==> src/rtl/ifetch_ctrl.sv <==
// Instruction-fetch sequencer for pipeline stage 1.
// Owns the PC, issues one word request at a time to a variable-latency instruction memory
// (req/ack), holds the fetched word for decode (valid/ready), and applies jump/branch
// redirects, discarding any fetch that a redirect has made stale.
// Optional build macro: IFETCH_PERF_EN adds perf_fetched / perf_stall counters.
module ifetch_ctrl #(
  parameter logic [31:0] RESET_PC = 32'h0000_0000
) (
  input  logic        clk,
  input  logic        rst,
  input  logic        jump,
  input  logic [31:0] jump_addr,
  input  logic        branch,
  input  logic [31:0] branch_addr,
  output logic        imem_req,
  output logic [31:0] imem_addr,
  input  logic        imem_ack,
  input  logic [31:0] imem_rdata,
  output logic        if_valid,
  input  logic        if_ready,
  output logic [31:0] if_inst,
  output logic [31:0] if_pc,
  output logic [31:0] if_pc4
`ifdef IFETCH_PERF_EN
  ,
  output logic [31:0] perf_fetched,
  output logic [31:0] perf_stall
`endif
);

  typedef enum logic [1:0] {
    StIdle,
    StFetch,
    StHold
  } state_e;

  localparam logic [31:0] WordMask = 32'hFFFF_FFFC;

  state_e      state_q, state_d;
  logic [31:0] pc_q, pc_d;
  // Address of the request still in flight after a redirect has moved pc_q on.
  logic [31:0] req_addr_q, req_addr_d;
  logic        squash_q, squash_d;
  logic [31:0] inst_q, inst_d;
  logic [31:0] ipc_q, ipc_d;
  logic [31:0] ipc4_q, ipc4_d;

  logic        redirect;
  logic [31:0] target;
  logic [31:0] pc_plus4;

  // Jump wins over branch; targets are always forced word-aligned.
  assign redirect = jump | branch;
  assign target   = (jump ? jump_addr : branch_addr) & WordMask;
  assign pc_plus4 = pc_q + 32'd4;

  // Next-state and datapath updates for the fetch sequencer.
  always_comb begin
    state_d    = state_q;
    pc_d       = pc_q;
    req_addr_d = req_addr_q;
    squash_d   = squash_q;
    inst_d     = inst_q;
    ipc_d      = ipc_q;
    ipc4_d     = ipc4_q;

    unique case (state_q)
      StIdle: begin
        state_d = StFetch;
        if (redirect) begin
          pc_d = target;
        end
      end

      StFetch: begin
        if (imem_ack) begin
          // The outstanding request completes this cycle either way.
          squash_d = 1'b0;
          if (redirect) begin
            pc_d = target;
          end else if (!squash_q) begin
            inst_d  = imem_rdata;
            ipc_d   = pc_q;
            ipc4_d  = pc_plus4;
            pc_d    = pc_plus4;
            state_d = StHold;
          end
        end else if (redirect) begin
          // Keep presenting the already-issued address until its ack arrives.
          pc_d = target;
          if (!squash_q) begin
            squash_d   = 1'b1;
            req_addr_d = pc_q;
          end
        end
      end

      StHold: begin
        // A redirect discards an unaccepted word; with if_ready it counts as consumed.
        if (redirect || if_ready) begin
          state_d = StFetch;
        end
        if (redirect) begin
          pc_d = target;
        end
      end

      default: begin
        state_d = StIdle;
      end
    endcase
  end

  // State and datapath registers; reset drops any outstanding request.
  always_ff @(posedge clk) begin
    if (rst) begin
      state_q    <= StIdle;
      pc_q       <= RESET_PC & WordMask;
      req_addr_q <= RESET_PC & WordMask;
      squash_q   <= 1'b0;
      inst_q     <= 32'd0;
      ipc_q      <= 32'd0;
      ipc4_q     <= 32'd0;
    end else begin
      state_q    <= state_d;
      pc_q       <= pc_d;
      req_addr_q <= req_addr_d;
      squash_q   <= squash_d;
      inst_q     <= inst_d;
      ipc_q      <= ipc_d;
      ipc4_q     <= ipc4_d;
    end
  end

  // Outputs decode directly from registered state.
  always_comb begin
    imem_req  = (state_q == StFetch);
    imem_addr = squash_q ? req_addr_q : pc_q;
    if_valid  = (state_q == StHold);
    if_inst   = inst_q;
    if_pc     = ipc_q;
    if_pc4    = ipc4_q;
  end

`ifdef IFETCH_PERF_EN
  logic [31:0] fetched_q, stall_q;

  // Handshake and memory-stall counters, free-running with wrap.
  always_ff @(posedge clk) begin
    if (rst) begin
      fetched_q <= 32'd0;
      stall_q   <= 32'd0;
    end else begin
      if (if_valid && if_ready) begin
        fetched_q <= fetched_q + 32'd1;
      end
      if (imem_req && !imem_ack) begin
        stall_q <= stall_q + 32'd1;
      end
    end
  end

  assign perf_fetched = fetched_q;
  assign perf_stall   = stall_q;
`endif

endmodule

==> config.mk <==
export PLATFORM = asap7
export DESIGN_NAME = ifetch_ctrl
export DESIGN_NICKNAME = d
export VERILOG_FILES = /design/src/rtl/ifetch_ctrl.sv
export SDC_FILE = /design/constraint.sdc
export NUM_CORES = 1
export LEC_CHECK = 0
export ABC_AREA = 0
export ABC_CLOCK_PERIOD_IN_PS = 250
export BUFFER_PORTS_ARGS = -buffer_cell BUFx2_ASAP7_75t_R
export CAP_MARGIN = 15
export CORE_UTILIZATION = 46
export CORNER = BC
export CTS_CLUSTER_DIAMETER = 10
export DETAILED_ROUTE_END_ITERATION = 12
export PLACE_DENSITY = 0.8
export RECOVER_POWER = 25
export SLEW_MARGIN = 20
export SYNTH_ARGS = -nofsm -noshare
export SYNTH_HDL_FRONTEND = slang
export SYNTH_SLANG_ARGS = --single-unit
==> constraint.sdc <==
# times in ps, capacitances in fF
create_clock -name clk -period 250 [get_ports clk]
set_clock_uncertainty 10 [all_clocks]
set_input_delay 50 -clock clk [delete_from_list [all_inputs] [get_ports clk]]
set_output_delay 50 -clock clk [all_outputs]
set_load 0.5 [all_outputs]
; ---- After elaboration in Yosys (flattened, before gate mapping)
; Cells that the tools add are included.
[word_totals]
wordCells = 43
register_bits = 163
output_inout_bits = 130
input_bits = 102
[op_classes]
n_eq_ne = 7
mux = 14
add_sub_neg = 1
bitwise = 4
n_reduce_logical = 10
[ops]
columns = cell, count
row1 = two-way mux 32 bit, 6
row2 = case mux 32 bit (2 select lines), 1
row3 = "adder 32 x 3 -> 32 bit, second input constant", 1
row4 = two-way mux 2 bit, 4
row5 = AND reduction 4 bit, 2
row6 = case mux 2 bit (3 select lines), 1
row7 = "!= test 2 x 1 -> 1 bit, second input constant", 2
row8 = "!= test 2 bit, second input constant", 2
row9 = "!= test 4 x 3 -> 1 bit, second input constant", 1
row10 = AND reduction 2 bit, 2
row11 = nonzero test 2 bit, 2
row12 = NOT 1 bit, 3
row13 = AND reduction 3 bit, 1
row14 = "equality test 2 x 1 -> 1 bit, second input constant", 1
row15 = "equality test 2 bit, second input constant", 1
row16 = logical NOT 2 bit, 1
row17 = two-way mux 1 bit, 2
row18 = OR reduction 2 bit, 1
row19 = logical OR 1 bit, 1
row20 = OR 1 bit, 1

; ---- Depth between registers and ports, before layout
; Gate-level depths: netlist of the first run.
[depth]
word_depth = 5
mapped_depth = 8
mapped_depth_nobuf = 5

; ---- Worst setup path after synthesis of the first run
; No wires, ideal clock.
[synth_path]
kind = register to register
startpoint = register pc_q[5]
endpoint = register pc_q[27]
slack_ps = 13.2
required_time_ps = 224.9
arrival_time_ps = 211.7
synth_period_minus_slack_ps = 236.8
setup_ps = 15.1
stages_incl_launch_ff = 8
path_buffers = 2
path_cell_list = DFFHQNx1 -> BUFx6f -> OR5x1 -> OR4x1 -> BUFx6f -> NOR2x2 -> AND5x2 -> OA31x2
[synth_via]
elab_chain_len = 5
[synth_lines]
columns = element, line_no
row1 = "start, declared", 40  ; logic [31:0] pc_q, pc_d;
row2 = "start signal, assigned", 118  ; pc_q <= RESET_PC & WordMask;
row3 = "start signal, assigned", 126  ; pc_q <= pc_d;
row4 = adder 32 x 3 -> 32 bit, 55  ; assign pc_plus4 = pc_q + 32'd4;
row5 = two-way mux 32 bit, 81  ; end else if (!squash_q) begin
row6 = two-way mux 32 bit, 79  ; if (redirect) begin
row7 = two-way mux 32 bit, 76  ; if (imem_ack) begin
row8 = case mux 32 bit (2 select lines), 67  ; unique case (state_q)
; Every way passes these cells. The select of a mux whose other input is x is not followed.
; A chain may end at the register's enable or synchronous reset.

; ---- Final worst setup path of the first run
[layout_path]
startpoint = register squash_q
endpoint = output imem_addr[19]
[layout_via]
elab_chain_len = 1
[layout_lines]
columns = element, line_no
row1 = "start, declared", 43  ; logic squash_q, squash_d;
row2 = "start signal, assigned", 128  ; squash_q <= squash_d;
row3 = two-way mux 32 bit, n/a
row4 = "end, declared", 16  ; output logic [31:0] imem_addr,
; Every way passes these cells.

==> results of run 1 <==
==> worst register-to-register path: stages, from the launching register on <==
cell and delay [ps]:
DFFHQNx3 57, BUFx3 21, BUFx12f 14, BUFx3 16, BUFx2 22, NAND2x2 16
BUFx6f 20, OR2x2 48, OA211x2 19
==> report_power, final <==
part,switching [W],internal (W)
Combinational,0.000221,0.000263
Clock,0.000433,0.000581
Sequential,0.0000310,0.00103
Total,0.000684,0.00188
==> synthesized netlist by cell type (all sizes together), types with 3 or more instances <==
cell    count  share of area, %
OAI21       8              0.76
AOI211      6              0.86
OR2        10              0.71
AOI21      17               1.6
OR4        17               1.4
DFFHQN    161                38
AOI221      4              0.67
AO32        4              0.38
AO21       57               4.1
AO221       4              0.48
AND3       14               1.0
INV       148               5.3
BUF       101               6.3
OA21       58               4.8
OA31       10               1.8
XOR2        3              0.39
NAND2     111               7.9
NOR3        8               1.0
OR3        28               2.0
AO222      10               1.4
AOI22      10               1.2
XNOR2       7              0.92
AND2       19               1.4
OA211     120                11
AO22       11               1.2
NOR2       14               1.0
OR5         4              0.38
==> flip-flops by register name, indices dropped and copies added (netlist names) <==
signal / count
if_pc: 32
if_pc4: 30
squash_q: 1
req_addr_q: 32
state_q: 2
pc_q: 32
if_inst: 32
==> layer usage <==
layer	wire (µm)	share of wire [%]	global-route usage [%]	up-vias
M7	0	0	0	-
M6	0	0	0	0
M5	127	4.0	3.17	0
M4	375	12	4.31	145
M3	1550	49	21.8	726
M2	1130	35	24.1	5470
M1	-	-	-	3840
==> how the worst max path moves through the flow <==
| stage | end | slack [ps] | cells after the start |
|---|---|---|---|
| after floorplan | pc_q[27]$_SDFFE_PP0P_ | 13 | 7 |
| after global placement | if_pc4[10]$_SDFFE_PP0P_ | 2 | 8 |
| after detailed placement | if_pc4[10]$_SDFFE_PP0P_ | 0.7 | 8 |
| after CTS | imem_addr[9] | -13 | 4 |
| after global routing | imem_addr[19] | -20 | 5 |
| final | imem_addr[19] | -14 | 5 |
==> layout make-up <==
| class | instances | area share (%) |
|---|---|---|
| Multi-Input combinational cell | 562 | 40.4 |
| Clock buffer | 23 | 3.19 |
| Inverter | 148 | 4.22 |
| Timing Repair Buffer | 341 | 18.3 |
| Tap cell | 120 | 2.28 |
| Clock inverter | 9 | 1.03 |
| Sequential cell | 161 | 30.6 |
==> repair_timing <==
| action | CTS | global route |
|---|---|---|
| endpoints found under the hold margin | 33 | 0 |
| cloned | 1 | 6 |
| pin swaps | 0 | 12 |
| gates resized for setup | 14 | 52 |
| hold buffers | 33 | 0 |
| setup buffers | 5 | 8 |
| endpoints found under the setup margin | 32 | 33 |
==> metrics by stage <==
stage          total power [W]  std cells  worst slack (ps)
6_report               0.00256       1364             -14.0
5_1_grt                0.00262       1364             -19.8
4_1_cts                0.00254       1350             -12.7
3_5_place_dp           0.00152       1279             0.676
3_3_place_gp           0.00152       1279              2.45
2_1_floorplan          0.00140        972              13.2
==> kinds of logic after synthesis <==
| group | count (synthesis) |
|---|---|
| AND/OR/NAND/NOR | 229 |
| AO/OA/AOI/OAI | 323 |
| buffers and inverters | 249 |
| XOR/XNOR | 10 |
| flip-flops | 161 |
==> impl_metrics.csv, run 1 <==
group,metric,value,unit
yosys,async_reset_ff_share,0,%
power,p_leak,103,nW
sta,hold_viol_final,0,
finish,diodes,0,
global_route,track_usage,10.9,%
sta,setup_tns,-367,ps
global_route,grt_pass1_wl,4.74,mm
worst_hold_path,whs_path_depth,4,
setup_path,crit_type,"reg -> out",
setup_path,r2r_cells,8,
setup_path,crit_fanout,7,
sta,timing.slew.headroom,70.1,%
power,power_density,16700,nW/µm²
sta,finalCritPeriodShare,106,%
global_route,grt_max_degree,78,
sta,timing.final.crit_period,264,ps
sta,drv_slew,0,
floorplanning,dieArea,335,µm²
yosys,synth_fa_ha_area_share,0,%
yosys,synth_simple_gate_area_share,17.4,%
status,status,"finished with violations",
finish,final-seq-area,47.0,µm²
finish,nFillCells,1369,
yosys,synth_comb_area_leader,"compound AO/OA/AOI/OAI gates",
yosys,synth_compound_area_share,31.3,%
global_route,grt_pass1_vias,9054,
yosys,synth-main-ff-cell,"DFFHQNx1",
setup_path,worst_r2r_startpoint,"squash_q$_SDFFE_PP0P_",
yosys,ys_ff_latch,161,
finish,final_cell_mix,"BUFx2 (243), DFFHQNx1 (160), INVx1 (147), OA211x2 (120), NAND2x1 (99)",
status,violations,"setup timing",
place,place_congestion,0.583,
yosys,synth_area_per_cell,0.126,µm²
finish,nets,1333,
yosys,yosys_warnings,1,
clock_network,cts_buffers,17,
sta,rsz0062_at_grt,"true",
yosys,synth_cells,972,
sta,setup_viol,38,
floorplanning,fp.dieH,18.3,µm
clock_network,numClockSinks,161,
place,port-buffer-count,227,
flow_run,drv_cap,0,
worst_hold_path,hold_end,"pc_q[21]$_SDFFE_PP0P_",
routing,postRouteWirelength,3.18,mm
power,ir_worst_vdd,7270,µV
setup_path,cp.buffers_inverters,3,
sta,fin_ws,-14.0,ps
routing,drc,0,
setup_path,critPathSlowestCell,"DFFHQNx3",
clock_network,clk_pin_slew_worst_paths,14,ps
setup_path,r2r-end,"if_pc4[4]$_SDFFE_PP0P_",
routing,via_count,10200,
place,place_area,141,µm²
worst_hold_path,hold_path.class,"in -> reg",
routing,via_per_inst,7.46,
setup_path,start_kind,"register",
yosys,synth_xor_xnor_area_share,1.31,%
floorplanning,coreArea,263,µm²
clock_network,htreeDepth,4,
routing,ant_nets,0,
clock_network,cts_root_buffer,"BUFx4",
floorplanning,dieWidth,18.3,µm
yosys,seq_area_frac_synth,38.4,%
floorplanning,num_rows,60,
yosys,syn_nets,1074,
clock_network,clk_latency,64,ps
finish,multi_input_area,62.1,µm²
clock_network,cts_tree,"built",
clock_network,cts.path.max_buffers,2,
setup_path,startpoint,"squash_q$_SDFFE_PP0P_",
sta,fmax,3790,MHz
finish,final_util,58.3,%
yosys,synth_cell_types,37,
finish,area_growth,25.5,%
place,place_hpwl,2.22,mm
worst_hold_path,hp-start,"jump_addr[21]",
routing,dr.pass1.iters,4,
routing,wl_per_cell,2.33,µm
setup_path,crit_required,190,ps
setup_path,cpMostUsedCell,"BUFx6f",
floorplanning,io_pins,232,
sta,max_slew.worst_pin.slew,95.8,ps
finish,finalInstanceArea,154,µm²
yosys,syn_area,122,µm²
setup_path,cp.arrival,204,ps
setup_path,slowest_delay,57,ps
routing,drtIter0Drc,245,
sta,holdWs,4.39,ps
setup_path,r2r_slack,-1,ps
setup_path,crit_path_end_kind,"output port",
floorplanning,initial_core_util,46.5,%
setup_path,cpLargestDelayFamily,"flip-flops",
finish,mostFrequentLayoutCell,"BUFx2",
finish,layout-drive-gt1-share,50.9,%
setup_path,crit_chain,"BUFx6f > BUFx6f > NAND2x1 > OA21x2 > BUFx2",
global_route,grt-ovfl-total,0,
No activity file was read; power rests on OpenSTA's default activity.
==> run 2: changes to the inputs <==
Settings changed: BUFFER_PORTS_ARGS -buffer_cell BUFx2_ASAP7_75t_R to default, DONT_BUFFER_PORTS from default to 1, PLACE_DENSITY 0.8 to 0.72.
==> run 2 against run 1 <==
Critical path depth down 1. Critical path type unchanged. The flow now finishes without violations. Final cell count shrank 12%. Flip-flop and latch count did not move. Wire length shrank 4.8%. Clock-buffer cell count down 5.
==> impl_metrics.csv, run 2 (same netlist as run 1, synthesis figures left out) <==
group,metric,value,unit
status,status,"completed",
floorplanning,dieWidth,18.3,µm
finish,finalInstanceArea,140,µm²
floorplanning,initial_core_util,46.5,%
routing,wl_per_cell,2.51,µm
floorplanning,dieArea,335,µm²
setup_path,crit_type,"reg -> out",
finish,final_util,53.2,%
global_route,track_usage,10.5,%
routing,postRouteWirelength,3.03,mm
sta,max_slew.worst_pin.slew,127,ps
setup_path,crit_path_end_kind,"output port",
flow_run,drv_cap,0,
finish,stdcell_count,1204,
sta,finalCritPeriodShare,99.3,%
sta,hold_viol_final,0,
place,dp_cells,1051,
setup_path,crit_fanout,6,
routing,via_count,9272,
setup_path,slowest_delay,50,ps
floorplanning,num_rows,60,
clock_network,numClockSinks,161,
clock_network,cts.path.max_buffers,2,
global_route,grt_pass1_vias,8258,
clock_network,cts_root_buffer,"BUFx4",
setup_path,critPathSlowestCell,"DFFHQNx3",
finish,diodes,0,
routing,ant_nets,0,
sta,holdWs,3.51,ps
finish,area_growth,14.4,%
sta,timing.slew.headroom,60.2,%
finish,mostFrequentLayoutCell,"DFFHQNx1",
global_route,grt-ovfl-total,0,
power,power_density,16900,nW/µm²
sta,drv_slew,0,
sta,timing.final.crit_period,248,ps
routing,drc,0,
power,p_leak,91.4,nW
setup_path,cp.arrival,188,ps
sta,fmax,4030,MHz
place,place_congestion,0.579,
clock_network,cts_buffers,17,
place,place_area,124,µm²
worst_hold_path,hold_path.class,"in -> reg",
setup_path,start_kind,"register",
place,port-buffer-count,0,
floorplanning,coreArea,263,µm²
sta,fin_ws,1.68,ps
finish,nets,1173,
setup_path,crit_required,190,ps
clock_network,htreeDepth,4,
routing,dr.pass1.iters,4,
global_route,grt_max_degree,37,
routing,via_per_inst,7.70,
finish,final_cell_mix,"DFFHQNx1 (160), INVx1 (147), OA211x2 (120), NAND2x1 (109), BUFx2 (108)",
place,place_ws,18.4,ps
setup_path,crit_chain,"BUFx6f > BUFx4 > NAND2x1 > OA21x2",
finish,layout-drive-gt1-share,42.6,%
floorplanning,io_pins,232,
global_route,grt_pass1_wl,4.49,mm
sta,rsz0062_at_grt,"true",
clock_network,clk_latency,65,ps
routing,drtIter0Drc,242,
power,ir_worst_vdd,8730,µV
place,place_hpwl,2.13,mm
sta,setup_viol,0,
clock_network,clk_pin_slew_worst_paths,13,ps
clock_network,cts_tree,"built",
floorplanning,fp.dieH,18.3,µm
-- run 2: cell types whose count changed in the layout (fill, tap and decap cells not counted), sizes merged --
cell     change
BUF        -165
CKINVDC      +2
INV          +3
-- run 2: layout make-up --
class,instances,area (µm²)
multi-input cells,562,61.4
clock inverters,14,2.51
flip-flops and latches,161,47.0
repair buffers,181,15.6
inverters,148,6.49
clock buffers,18,3.60
fillers,1306,123
well taps,120,3.50
-- run 2: path summary, 6_finish.rpt --
| check | end | slack (ps) | from | cells past startpoint |
|---|---|---|---|---|
| min reg2reg | if_pc[2]$_SDFFE_PP0P_ | 32 | if_pc[2]$_SDFFE_PP0P_ | 1 |
| max | imem_addr[19] | 2 | squash_q$_SDFFE_PP0P_ | 4 |
| max reg2reg | pc_q[31]$_SDFFE_PP0P_ | 19 | squash_q$_SDFFE_PP0P_ | 6 |
| min | squash_q$_SDFFE_PP0P_ | 4 | imem_ack | 2 |
-- run 2: power breakdown --
part	internal [W]	switching (W)
logic	0.000205	0.000198
registers	0.00103	0.0000267
clock network	0.000450	0.000448
total	0.00169	0.000673
-- run 2: stage by stage --
stage	setup TNS (ps)	total power (W)
after floorplan	0	0.00140
after global placement	0	0.00144
after detailed placement	0	0.00144
after CTS	-33.2	0.00235
after global routing	-45.8	0.00242
final	0	0.00236
-- run 2: critical path: cells and delay by family (launching register included) --
family	cells	cell delay, ps
flip-flops	1	50
buffers and inverters	2	44
AO/OA/AOI/OAI	1	18
AND/OR/NAND/NOR	1	11
-- run 2: per-layer routing --
| layer | vias up | global-route usage [%] | wire length, µm |
|---|---|---|---|
| M7 | - | 0 | 0 |
| M6 | 0 | 0 | 0 |
| M5 | 0 | 3.26 | 136 |
| M4 | 158 | 4.73 | 358 |
| M3 | 679 | 21.1 | 1460 |
| M2 | 4915 | 22.1 | 1070 |
| M1 | 3520 | - | - |
-- run 2: what timing repair did --
action	4_1_cts	5_1_grt
pin swaps	0	2
setup buffers	3	8
endpoints found under the setup margin	32	32
endpoints found under the hold margin	71	4
cloned	0	4
gates resized for setup	4	6
hold buffers	102	4
==> run 3: changes to the inputs <==
Settings changed: CTS_BUF_LIST from default to BUFx8_ASAP7_75t_R, SETUP_SLACK_MARGIN from default to 10.0.
==> run 3 against run 2 <==
Final cell count fell by 7.0%. Combinational power fell by 10%. Flip-flop and latch count did not move. Register-to-register slack got worse by 3 ps. Largest cell class unchanged. Critical path depth fell by 1. Wire length fell by 2.5%. Core utilization fell by 2.8 points. Global-route usage fell by 0.20 points. Sequential share of layout area rose by 1.9 points.
==> impl_metrics.csv, run 3 (same netlist as run 1, synthesis figures left out) <==
group,metric,value,unit
sta,hold_viol_final,0,
place,place_congestion,0.579,
global_route,track_usage,10.3,%
global_route,grt_pass1_wl,4.39,mm
worst_hold_path,hp-start,"jump_addr[3]",
global_route,grt_pass1_vias,7953,
sta,max_slew.worst_pin.slew,102,ps
status,status,"completed",
sta,timing.final.crit_period,239,ps
power,pwr-share-seq,48.0,%
global_route,grt-ovfl-total,0,
setup_path,r2r_slack,16,ps
clock_network,cts_root_buffer,"BUFx8",
sta,rsz0062_at_grt,"true",
power,power_density,16600,nW/µm²
setup_path,crit_fanout,30,
setup_path,crit_required,190,ps
sta,setup_tns,0,ps
power,sw_frac_of_total,29.2,%
setup_path,r2r_cells,5,
clock_network,htreeDepth,4,
setup_path,crit_path_end_kind,"output port",
routing,drtIter0Drc,260,
power,p_leak,84.3,nW
power,p_clk_share,35.6,%
routing,via_per_inst,7.91,
worst_hold_path,whs_path_depth,3,
sta,finalCritPeriodShare,95.7,%
floorplanning,fp.dieH,18.3,µm
floorplanning,initial_core_util,46.5,%
place,place_hpwl,2.13,mm
finish,layout-drive-gt1-share,37.7,%
finish,mostFrequentLayoutCell,"DFFHQNx1",
clock_network,cts_buffers,17,
clock_network,cts_tree,"built",
finish,diodes,0,
clock_network,clk_pin_slew_worst_paths,14,ps
place,port-buffer-count,0,
setup_path,crit_type,"reg -> out",
floorplanning,dieArea,335,µm²
routing,drc,0,
setup_path,cp.arrival,179,ps
setup_path,r2r-end,"pc_q[31]$_SDFFE_PP0P_",
routing,postRouteWirelength,2.95,mm
sta,fmax,4180,MHz
clock_network,cts.path.max_buffers,2,
sta,fin_ws,10.7,ps
sta,setup_viol,0,
power,p_int,0.00156,W
finish,area_growth,8.33,%
sta,drv_slew,0,
floorplanning,coreArea,263,µm²
global_route,grt_max_degree,37,
setup_path,start_kind,"register",
setup_path,worst_r2r_startpoint,"squash_q$_SDFFE_PP0P_",
power,switchingPower,0.000645,W
power,ir_worst_vdd,5430,µV
routing,wl_per_cell,2.63,µm
worst_hold_path,hold_end,"pc_q[3]$_SDFFE_PP0P_",
power,combPwrFrac,16.4,%
routing,dr.pass1.iters,4,
worst_hold_path,hold_path.class,"in -> reg",
flow_run,drv_cap,0,
finish,final_cell_mix,"DFFHQNx1 (160), INVx1 (147), OA211x2 (120), NAND2x1 (110), OA21x2 (58)",
clock_network,clk_latency,51,ps
floorplanning,num_rows,60,
finish,nets,1089,
clock_network,numClockSinks,161,
sta,timing.slew.headroom,68.0,%
routing,ant_nets,0,
floorplanning,dieWidth,18.3,µm
routing,via_count,8864,
floorplanning,io_pins,232,
place,place_ws,18.4,ps
-- run 3: changes by cell type in the layout (fill, tap and decap cells not counted) --
cell / before / now
BUFx2: 108 / 38
BUFx8: 0 / 17
BUFx10: 16 / 1
BUFx3: 54 / 46
BUFx12f: 3 / 0
BUFx4: 3 / 0
BUFx12: 1 / 0
BUFx4f: 1 / 0
BUFx6f: 13 / 12
INVx2: 1 / 2
NAND2x1: 109 / 110
NAND2x2: 2 / 1
-- run 3: final cells by class --
type                       count  area, µm²
clock buffer                  17       2.97
clock inverter                15       2.57
multi-input combinational    562       61.3
fill                        1308        131
sequential                   161       47.0
timing repair buffer          97       8.75
inverter                     148       6.49
tap                          120       3.50
-- run 3: worst max path at each step --
| stage | from | endpoint | slack, ps | cells past startpoint |
|---|---|---|---|---|
| 2_1_floorplan | pc_q[5]$_SDFFE_PP0P_ | pc_q[27]$_SDFFE_PP0P_ | 13 | 7 |
| 3_5_place_dp | jump | if_pc[16]$_SDFFE_PP0P_ | 18 | 6 |
| 4_1_cts | squash_q$_SDFFE_PP0P_ | imem_addr[9] | 13 | 3 |
| 5_1_grt | squash_q$_SDFFE_PP0P_ | imem_addr[8] | 5 | 3 |
| 3_3_place_gp | jump | if_pc[16]$_SDFFE_PP0P_ | 20 | 6 |
| 6_report | squash_q$_SDFFE_PP0P_ | imem_addr[9] | 11 | 3 |
-- run 3: timing repair --
item / CTS / global route
endpoints found under the hold margin: 54 / 1
pin swaps: 0 / 0
setup buffers: 1 / 0
resized for setup: 0 / 1
hold buffers: 35 / 1
endpoints found under the setup margin: 32 / 14
-- run 3: layer usage --
metal / vias to the layer above / GRT usage, % / routed length (µm)
M1: 3352 / - / -
M2: 4699 / 21.7 / 1030
M3: 661 / 20.6 / 1410
M4: 152 / 5.13 / 376
M5: 0 / 2.95 / 134
M6: 0 / 0 / 0
M7: - / 0 / 0
-- run 3: critical path, stage by stage (launching register included) --
cell and delay, ps:
DFFHQNx3 58, BUFx10 27, NAND2x1 16, OA21x2 18
-- run 3: power groups by stage --
stage / Combinational (W) / Clock [W] / Sequential, W
after floorplan: 0.000311 / 0 / 0.00109
after global placement: 0.000341 / 0 / 0.00109
after detailed placement: 0.000343 / 0 / 0.00109
after CTS: 0.000364 / 0.000790 / 0.00106
after global routing: 0.000379 / 0.000820 / 0.00106
final: 0.000362 / 0.000785 / 0.00106
-- run 3: per-stage QoR --
stage,instances,utilization [%],total power [W],hold WS (ps),area (µm²)
floorplan,972,-,0.00140,29.1,122
global placement,1051,47.2,0.00144,30.3,124
detailed placement,1051,47.2,0.00144,30.2,124
CTS,1119,50.3,0.00221,0.483,132
global route,1120,50.3,0.00226,4.39,133
finish,1120,50.3,0.00221,5.64,133
